<file path="config.mk">
export PLATFORM = ihp-sg13g2
export DESIGN_NAME = game_judge
export DESIGN_NICKNAME = d
export VERILOG_FILES = /design/src/rtl/ttt_pkg.sv /design/src/rtl/judge_line_mask.sv /design/src/rtl/game_judge.sv
export SDC_FILE = /design/constraint.sdc
export NUM_CORES = 1
export LEC_CHECK = 0
export BUFFER_PORTS_ARGS = -buffer_cell sg13g2_buf_2
export CELL_PAD_IN_SITES_DETAIL_PLACEMENT = 1
export CELL_PAD_IN_SITES_GLOBAL_PLACEMENT = 2
export CORE_MARGIN = 24
export CORE_UTILIZATION = 34
export DETAILED_ROUTE_END_ITERATION = 6
export GPL_TIMING_DRIVEN = 0
export PLACE_DENSITY = 0.84
export SLEW_MARGIN = 10
export SYNTH_ARGS = -nofsm -noshare
export SYNTH_HDL_FRONTEND = slang
export SYNTH_HIERARCHICAL = 1
export SYNTH_SLANG_ARGS = --single-unit
</file>
<file path="constraint.sdc">
create_clock -name clk -period 1 [get_ports clk]
set_input_delay 0.05 -clock clk [delete_from_list [all_inputs] [get_ports clk]]
set_output_delay 0.05 -clock clk [all_outputs]
set_load 0.05 [all_outputs]
</file>
<file path="src/rtl/ttt_pkg.sv">
// Shared types and line-geometry helpers for the tic-tac-toe judge.
// line_mask enumerates rows, then columns, then both diagonals.
package ttt_pkg;

  typedef enum logic [1:0] {
    IDLE,
    SCAN,
    COMMIT
  } judge_state_t;

  localparam int MAX_DIM   = 16;
  localparam int MAX_CELLS = MAX_DIM * MAX_DIM;

  function automatic int lines_of(input int rows,
                                  input int cols);
    return rows + cols + 2;
  endfunction

  // Wide result; callers truncate to their own CELLS.
  function automatic logic [MAX_CELLS-1:0] line_mask(
    input int idx,
    input int rows,
    input int cols
  );
    logic [MAX_CELLS-1:0] m;
    m = '0;
    for (int i = 0; i < MAX_DIM; i++) begin
      if (idx < rows) begin
        if (i < cols) m[idx*cols + i] = 1'b1;
      end else if (idx < rows + cols) begin
        if (i < rows) m[i*cols + (idx - rows)] = 1'b1;
      end else if (idx == rows + cols) begin
        if (i < rows) m[i*cols + i] = 1'b1;
      end else begin
        if (i < rows) m[i*cols + (cols - 1 - i)] = 1'b1;
      end
    end
    return m;
  endfunction

endpackage

</file>
<file path="src/rtl/judge_line_mask.sv">
// Combinational line index to cell mask lookup.
// Thin wrapper so the mask table can be checked on its own.
module judge_line_mask
  import ttt_pkg::*;
#(
  parameter int ROWS = 3,
  parameter int COLS = 3,
  localparam int CELLS = ROWS * COLS,
  localparam int LINES = lines_of(ROWS, COLS),
  localparam int IW    = $clog2(LINES)
) (
  input  logic [IW-1:0]    idx_i,
  output logic [CELLS-1:0] mask_o
);

  // Pick out the cells belonging to the indexed line.
  always_comb begin
    mask_o = CELLS'(line_mask(int'(idx_i), ROWS, COLS));
  end

endmodule

</file>
<file path="src/rtl/game_judge.sv">
// Tic-tac-toe judge: scans one line per cycle over a latched board
// and commits win/full/error flags in a single final cycle.
module game_judge
  import ttt_pkg::*;
#(
  parameter int ROWS = 3,
  parameter int COLS = 3,
  localparam int CELLS = ROWS * COLS
) (
  input  logic             clk,
  input  logic             reset_n,
  input  logic             make_judge_req,
  output logic             make_judge_ready,
  input  logic [CELLS-1:0] board_a,
  input  logic [CELLS-1:0] board_b,
  output logic             end_of_game,
  output logic             win_a,
  output logic             win_b,
  output logic             board_error
);

  localparam int LINES = lines_of(ROWS, COLS);
  localparam int IW    = $clog2(LINES);

  if (ROWS != COLS) begin : g_dim_chk
    $error("game_judge: ROWS must equal COLS");
  end

  judge_state_t     state_q, state_d;
  logic [IW-1:0]    idx_q, idx_d;
  logic             acc_a_q, acc_a_d;
  logic             acc_b_q, acc_b_d;
  logic [CELLS-1:0] la_q, la_d;
  logic [CELLS-1:0] lb_q, lb_d;
  logic             win_a_q, win_a_d;
  logic             win_b_q, win_b_d;
  logic             err_q, err_d;
  logic             eog_q, eog_d;
  logic [CELLS-1:0] mask;
  logic             full;

  judge_line_mask #(
    .ROWS (ROWS),
    .COLS (COLS)
  ) u_mask (
    .idx_i  (idx_q),
    .mask_o (mask)
  );

  assign full = &(la_q | lb_q);

  assign make_judge_ready =
    (state_q == IDLE) & ~make_judge_req & reset_n;

  assign win_a       = win_a_q;
  assign win_b       = win_b_q;
  assign board_error = err_q;
  assign end_of_game = eog_q;

  // Next-state and result logic for the scan FSM.
  always_comb begin
    state_d = state_q;
    idx_d   = idx_q;
    acc_a_d = acc_a_q;
    acc_b_d = acc_b_q;
    la_d    = la_q;
    lb_d    = lb_q;
    win_a_d = win_a_q;
    win_b_d = win_b_q;
    err_d   = err_q;
    eog_d   = eog_q;
    case (state_q)
      IDLE: begin
        if (make_judge_req) begin
          la_d    = board_a;
          lb_d    = board_b;
          idx_d   = '0;
          acc_a_d = 1'b0;
          acc_b_d = 1'b0;
          state_d = SCAN;
        end
      end
      SCAN: begin
        acc_a_d = acc_a_q | ((la_q & mask) == mask);
        acc_b_d = acc_b_q | ((lb_q & mask) == mask);
        if (idx_q == IW'(LINES - 1)) begin
          state_d = COMMIT;
        end else begin
          idx_d = idx_q + 1'b1;
        end
      end
      COMMIT: begin
        win_a_d = acc_a_q;
        win_b_d = acc_b_q;
        err_d   = |(la_q & lb_q);
        eog_d   = acc_a_q | acc_b_q | full | (|(la_q & lb_q));
        state_d = IDLE;
      end
      default: begin
        state_d = IDLE;
        acc_a_d = 1'b0;
        acc_b_d = 1'b0;
      end
    endcase
  end

  // State and result registers.
  always_ff @(posedge clk or negedge reset_n) begin
    if (!reset_n) begin
      state_q <= IDLE;
      idx_q   <= '0;
      acc_a_q <= 1'b0;
      acc_b_q <= 1'b0;
      la_q    <= '0;
      lb_q    <= '0;
      win_a_q <= 1'b0;
      win_b_q <= 1'b0;
      err_q   <= 1'b0;
      eog_q   <= 1'b0;
    end else begin
      state_q <= state_d;
      idx_q   <= idx_d;
      acc_a_q <= acc_a_d;
      acc_b_q <= acc_b_d;
      la_q    <= la_d;
      lb_q    <= lb_d;
      win_a_q <= win_a_d;
      win_b_q <= win_b_d;
      err_q   <= err_d;
      eog_q   <= eog_d;
    end
  end

endmodule

</file>
==> results.sh, run 1 <==
export IMPL_status="finished, violations left"
export IMPL_violations="negative setup slack"
export IMPL_synthesis_nets=169
export IMPL_irDropWorstVdd_v=0.009049
export IMPL_ys_seq_area_share_pct=52.28
export IMPL_detail_route_antenna_nets=0
export IMPL_worstMarginPinSlew_ps=233.8
export IMPL_tns_ps=-185.5
export IMPL_drc=0
export IMPL_use_metal3_pct=6.964
export IMPL_ios=26
export IMPL_grt_usage_pct=4.317
export IMPL_place_gp_congestion=0.4983
export IMPL_yosysMostFrequentCell="dfrbpq_1"
export IMPL_start_kind="flop"
export IMPL_tap_cells=0
export IMPL_n_fill_cell=535
export IMPL_finalNonFillerCells=214
export IMPL_vias=1248
export IMPL_grt_ovfl_total=0
export IMPL_synth_top_cells_by_area="dfrbpq_1, mux2_1, a22oi_1, inv_1, nor2b_1"
export IMPL_hpwl_mm=4.236
export IMPL_hold_viol_final=0
export IMPL_dr_pass1_iters=4
export IMPL_hp_class="in2reg"
export IMPL_crit_chain="buf_8 -> xor2_1 -> nor2b_2 -> nor2b_2 -> nor4_2 -> nand4_1 -> a21oi_1"
export IMPL_max_stage_delay_ps=190
export IMPL_crit_top_cell="nor2b_2"
export IMPL_cts_tree="done"
export IMPL_via_per_inst=5.832
export IMPL_max_slew_margin_rel_pct=90.68
export IMPL_regToRegSetupSlack_ps=-100
export IMPL_stdcell_area_sq_um=3395
export IMPL_dp_cells=182
export IMPL_n_antenna_cell=0
export IMPL_clk_latency_ps=230
export IMPL_rows=23
export IMPL_drv_slew=0
export IMPL_crit_type="reg2reg"
export IMPL_die_width_microns=137.4
export IMPL_p_leak_nw=275.6
export IMPL_synthFlopType="dfrbpq_1"
export IMPL_finalClockSkew_ps=6.186
export IMPL_cp_top_family="simple AND/OR/NAND/NOR gates"
export IMPL_synthesis_area_sq_um=2718
export IMPL_path_depth=7
export IMPL_clkTransAtPathRegs_ps=40
export IMPL_metal2_usage_pct=10.25
export IMPL_setup_ws_ps=-100.8
export IMPL_rsz0062_at_grt="true"
export IMPL_slowest_stage="dfrbpq_2"
export IMPL_clock_fmax_ghz=0.9084
export IMPL_hold_start="board_a[8]"
export IMPL_synthCells=148
export IMPL_drv_fanout=0
export IMPL_use_metal4_pct=0.4810
export IMPL_post_drt_wl_per_cell_microns=26.49
export IMPL_grt_pass1_wl_mm=8.870
export IMPL_cts_sinks=29
export IMPL_area_delta_synth_final_pct=24.90
export IMPL_max_clock_path_buffers=2
export IMPL_cp_arrival_ps=1200
export IMPL_synth_cell_types=26
export IMPL_synth_top_cell_area_share_pct=52.28
export IMPL_r2r_cells=7
export IMPL_synth_common_cells="dfrbpq_1, inv_1, mux2_1, a22oi_1, nor2_1"
export IMPL_pre_cts_slack_ps=-315.2
export IMPL_antenna_found_initial=0
export IMPL_htree_levels=3
export IMPL_crit_path_end="acc_b_q"
export IMPL_setup_viol=2
export IMPL_start_util_pct=35.02
export IMPL_busiest_layer="Metal2"
export IMPL_end_kind="flop"
export IMPL_port_buffers=25
export IMPL_wirelength_mm=5.668
export IMPL_cap_violations=0
export IMPL_r2r_end="acc_b_q"
export IMPL_fin_nets=230
export IMPL_tritoncts_num_buffers=9
export IMPL_syn_avg_cell_area_sq_um=18.36
export IMPL_period_share_pct=110.1
export IMPL_fin_crit_ps=1101
export IMPL_core_sq_um=7762
export IMPL_ys_ff_latch=29
export IMPL_grt_pass1_vias=1356
export IMPL_clockRootBuffer="buf_4"
export IMPL_power_density_nw_per_um2=1595
export IMPL_reg2reg_from="idx_q[1]"
export IMPL_path_buf_inv=1
export IMPL_placed_area_sq_um=3016
export IMPL_yosysTopAreaCell="dfrbpq_1"
export IMPL_holdWs_ps=15.76
export IMPL_yosys_warnings=4
export IMPL_critPathRequiredTime_ps=1100
export IMPL_drive_gt1_share_pct=28.04
export IMPL_cp_max_fo=6
export IMPL_cp_startpoint="idx_q[1]"
export IMPL_grt_max_degree=9
export IMPL_die_area_sq_um=18880
export IMPL_fp_dieH_microns=137.4
export IMPL_drt_iter0_drc=22
==> kinds of logic after synthesis <==
kind of cell,after synthesis,synth area share [%]
AOI/OAI and AO/OA,22,8.396
xor gates and xnor gates,3,1.602
buffers and inverters,22,6.009
DFF,29,52.28
muxes,19,12.75
and+or+nand+nor,53,18.96
==> sequential cells by signal (all words and copies together), names as in the netlist <==
| signal | count |
|---|---|
| acc_a_q | 1 |
| acc_b_q | 1 |
| board_error | 1 |
| end_of_game | 1 |
| idx_q | 3 |
| la_q | 9 |
| lb_q | 9 |
| state_q | 2 |
| win_a | 1 |
| win_b | 1 |
==> layout make-up <==
cell class / instances / area [sq um] / share of cell area (%)
flip-flops and latches: 29 / 1430 / 42.12
repair buffers: 52 / 509.8 / 15.02
clock buffers: 13 / 159.7 / 4.703
plain buffers: 2 / 18.14 / 0.5345
multi-input cells: 97 / 1163 / 34.26
inverters: 18 / 97.98 / 2.886
clock inverters: 3 / 16.33 / 0.4810
==> stage by stage <==
| stage | util [%] | power [W] |
|---|---|---|
| 6_report | 43.74 | 0.005413 |
| 3_5_place_dp | 38.85 | 0.004505 |
| 2_1_floorplan | - | 0.004004 |
| 3_3_place_gp | 38.01 | 0.004391 |
| 4_1_cts | 42.36 | 0.005389 |
| 5_1_grt | 43.74 | 0.005720 |
==> what timing repair did <==
item                                    4_1_cts  5_1_grt
endpoints found under the setup margin       16       17
pin swaps                                     7        6
gates resized for setup                      14        3
hold buffers                                  0        5
endpoints found under the hold margin         0        5
setup buffers                                 8        5
==> worst register-to-register path: cells and delay by family (launching register included) <==
| family | cells | stage delay [ps] |
|---|---|---|
| XOR/XNOR | 1 | 110 |
| AND/OR/NAND/NOR | 4 | 500 |
| flip-flops | 1 | 190 |
| buffers and inverters | 1 | 80 |
| AO/OA/AOI/OAI | 1 | 90 |
==> how the worst min path moves through the flow <==
stage              end  slack [ps]  cells after the start
2_1_floorplan  acc_a_q         150                      0
3_3_place_gp   lb_q[2]         240                      2
3_5_place_dp   lb_q[8]         250                      2
4_1_cts        la_q[1]           6                      2
5_1_grt        lb_q[0]          -5                      2
6_report       la_q[8]          20                      2
==> per-layer routing <==
| layer | vias up | wire, microns |
|---|---|---|
| Metal5 | - | 0 |
| Metal1 | 662 | - |
| Metal3 | 11 | 2461 |
| Metal4 | 0 | 119 |
| Metal2 | 575 | 3087 |
==> cell usage in the layout, fill, tap and decap left out, types with 3 or more instances in the layout <==
cell           count
a22oi_1           12
nand3b_1           3
nor4_2             3
dfrbpq_1          24
nand2_1            6
buf_2             32
a21oi_1            5
mux2_1            18
dlygate4sd3_1      5
buf_1             19
nor2_1            12
nand2b_1           3
o21ai_1            3
inv_1             21
nor2b_2            4
nand3_1            4
nor2b_1            7
buf_4              9
dfrbpq_2           5
==> report_power, final <==
part	total [W]	switching (W)	internal (W)
combinational	0.00200	0.000936	0.00106
sequential	0.00272	0.000353	0.00237
clock	0.000691	0.000309	0.000382
total	0.00541	0.00160	0.00382
Power figures use the tool's default switching activity.
==> run 2: changes to the inputs <==
--- a/config.mk
+++ b/config.mk
@@ -10,9 +10,11 @@
 export CELL_PAD_IN_SITES_GLOBAL_PLACEMENT = 2
 export CORE_MARGIN = 24
 export CORE_UTILIZATION = 34
+export CTS_CLUSTER_DIAMETER = 40
 export DETAILED_ROUTE_END_ITERATION = 6
 export GPL_TIMING_DRIVEN = 0
 export PLACE_DENSITY = 0.84
+export RECOVER_POWER = 100
 export SLEW_MARGIN = 10
 export SYNTH_ARGS = -nofsm -noshare
 export SYNTH_HDL_FRONTEND = slang
==> results.sh, run 2 (synthesis gave the netlist of run 1 again) <==
export IMPL_grt_pass1_wl_mm=8.870
export IMPL_r2r_end="acc_b_q"
export IMPL_wirelength_mm=5.661
export IMPL_p_leak_nw=275.4
export IMPL_max_clock_path_buffers=2
export IMPL_drv_fanout=0
export IMPL_fp_dieH_microns=137.4
export IMPL_critPathRequiredTime_ps=1100
export IMPL_hold_viol_final=0
export IMPL_p_total_w=0.005401
export IMPL_setup_ws_ps=-101.7
export IMPL_finalClockSkew_ps=6.143
export IMPL_crit_top_cell="nor2b_2"
export IMPL_tritoncts_num_buffers=9
export IMPL_clock_fmax_ghz=0.9077
export IMPL_drive_gt1_share_pct=26.17
export IMPL_reg2reg_from="idx_q[1]"
export IMPL_n_antenna_cell=0
export IMPL_violations="negative setup slack"
export IMPL_crit_chain="buf_8 -> xor2_1 -> nor2b_2 -> nor2b_2 -> nor4_2 -> nand4_1 -> a21oi_1"
export IMPL_clk_latency_ps=230
export IMPL_ios=26
export IMPL_port_buffers=25
export IMPL_power_density_nw_per_um2=1594
export IMPL_rows=23
export IMPL_rsz0062_at_grt="true"
export IMPL_mostFrequentLayoutCells="buf_2, dfrbpq_1, buf_1"
export IMPL_post_drt_wl_per_cell_microns=26.45
export IMPL_core_sq_um=7762
export IMPL_tap_cells=0
export IMPL_max_slew_margin_rel_pct=90.68
export IMPL_grt_usage_pct=4.317
export IMPL_end_kind="flop"
export IMPL_irDropWorstVdd_v=0.009048
export IMPL_via_per_inst=5.818
export IMPL_n_fill_cell=537
export IMPL_htree_levels=3
export IMPL_hold_depth=2
export IMPL_crit_type="reg2reg"
export IMPL_start_kind="flop"
export IMPL_max_stage_delay_ps=190
export IMPL_drv_slew=0
export IMPL_die_width_microns=137.4
export IMPL_largestRegisters="la_q x9, lb_q x9, idx_q x3"
export IMPL_min_delay_worst_endpoint="la_q[8]"
export IMPL_grt_pass1_vias=1356
export IMPL_start_util_pct=35.02
export IMPL_place_gp_congestion=0.4983
export IMPL_hpwl_mm=4.236
export IMPL_grt_max_degree=9
export IMPL_die_area_sq_um=18880
export IMPL_antenna_found_initial=0
export IMPL_r2r_cells=7
export IMPL_post_route_util_pct=43.64
export IMPL_worstMarginPinSlew_ps=233.8
export IMPL_cp_arrival_ps=1200
export IMPL_hp_class="in2reg"
export IMPL_detail_route_antenna_nets=0
export IMPL_hold_start="board_a[8]"
export IMPL_status="finished, violations left"
export IMPL_fin_crit_ps=1102
export IMPL_cap_violations=0
export IMPL_area_delta_synth_final_pct=24.63
export IMPL_drt_iter0_drc=21
export IMPL_setup_viol=2
export IMPL_clockRootBuffer="buf_4"
export IMPL_cts_sinks=29
export IMPL_period_share_pct=110.2
export IMPL_fin_nets=230
export IMPL_regToRegSetupSlack_ps=-100
export IMPL_drc=0
export IMPL_vias=1245
export IMPL_cp_max_fo=6
export IMPL_final_common_cell="buf_2"
export IMPL_dr_pass1_iters=4
export IMPL_slowest_stage="dfrbpq_2"
export IMPL_clkTransAtPathRegs_ps=40
export IMPL_cts_tree="done"
export IMPL_grt_ovfl_total=0
## run 2: area by class of cell
type                       instances  area, sq um  area share [%]
timing repair buffer              52        502.6           14.84
clock inverter                     3        16.33          0.4821
buffer                             2        18.14          0.5356
multi-input combinational         97         1163           34.33
clock buffer                      13        159.7           4.713
inverter                          18        97.98           2.892
sequential                        29         1430           42.21
## run 2: worst max-delay path by stage
| stage | start | endpoint | cells after the start |
|---|---|---|---|
| floorplan | idx_q[1] | acc_a_q | 6 |
| global placement | idx_q[1] | acc_a_q | 6 |
| detailed placement | idx_q[0] | acc_b_q | 8 |
| CTS | idx_q[0] | acc_b_q | 7 |
| global route | idx_q[1] | acc_b_q | 7 |
| finish | idx_q[1] | acc_b_q | 7 |
## run 2: worst max-delay path: cells and delay by family, from the launching register on
| family | cells | cell delay [ps] |
|---|---|---|
| buf+inv | 1 | 80 |
| compound gates | 1 | 90 |
| xor+xnor | 1 | 110 |
| simple gates | 4 | 490 |
| flops | 1 | 190 |
## run 2: layer usage
layer / GRT usage [%] / wire (microns)
Metal2: 10.25 / 3085
Metal3: 6.964 / 2456
Metal4: 0.4810 / 119
Metal5: 0 / 0
## run 2: per-stage QoR
step | area (sq um) | std cells | TNS [ps] | hold slack, ps | setup WS (ps)
after floorplan | 2723 | 148 | 0 | 147.0 | 7.185
after global placement | 2950 | 173 | -220.5 | 242.5 | -119.4
after detailed placement | 3016 | 182 | -1220 | 246.4 | -315.2
after CTS | 3288 | 205 | -155.2 | 6.374 | -100.3
after global routing | 3387 | 214 | -358.1 | -4.524 | -191.0
final | 3387 | 214 | -184.7 | 15.78 | -101.7
## run 2: timing repair
item / CTS / global route
hold buffers: 0 / 5
endpoints found under the setup margin: 16 / 17
pin swaps: 7 / 6
endpoints found under the hold margin: 0 / 5
resized for setup: 14 / 3
setup buffers: 8 / 5
## run 2: report_power, final
part | switching [W] | total [W] | internal (W)
registers | 0.000352 | 0.00272 | 0.00237
clock network | 0.000309 | 0.000691 | 0.000382
logic | 0.000939 | 0.00199 | 0.00105
total | 0.00160 | 0.00540 | 0.00380
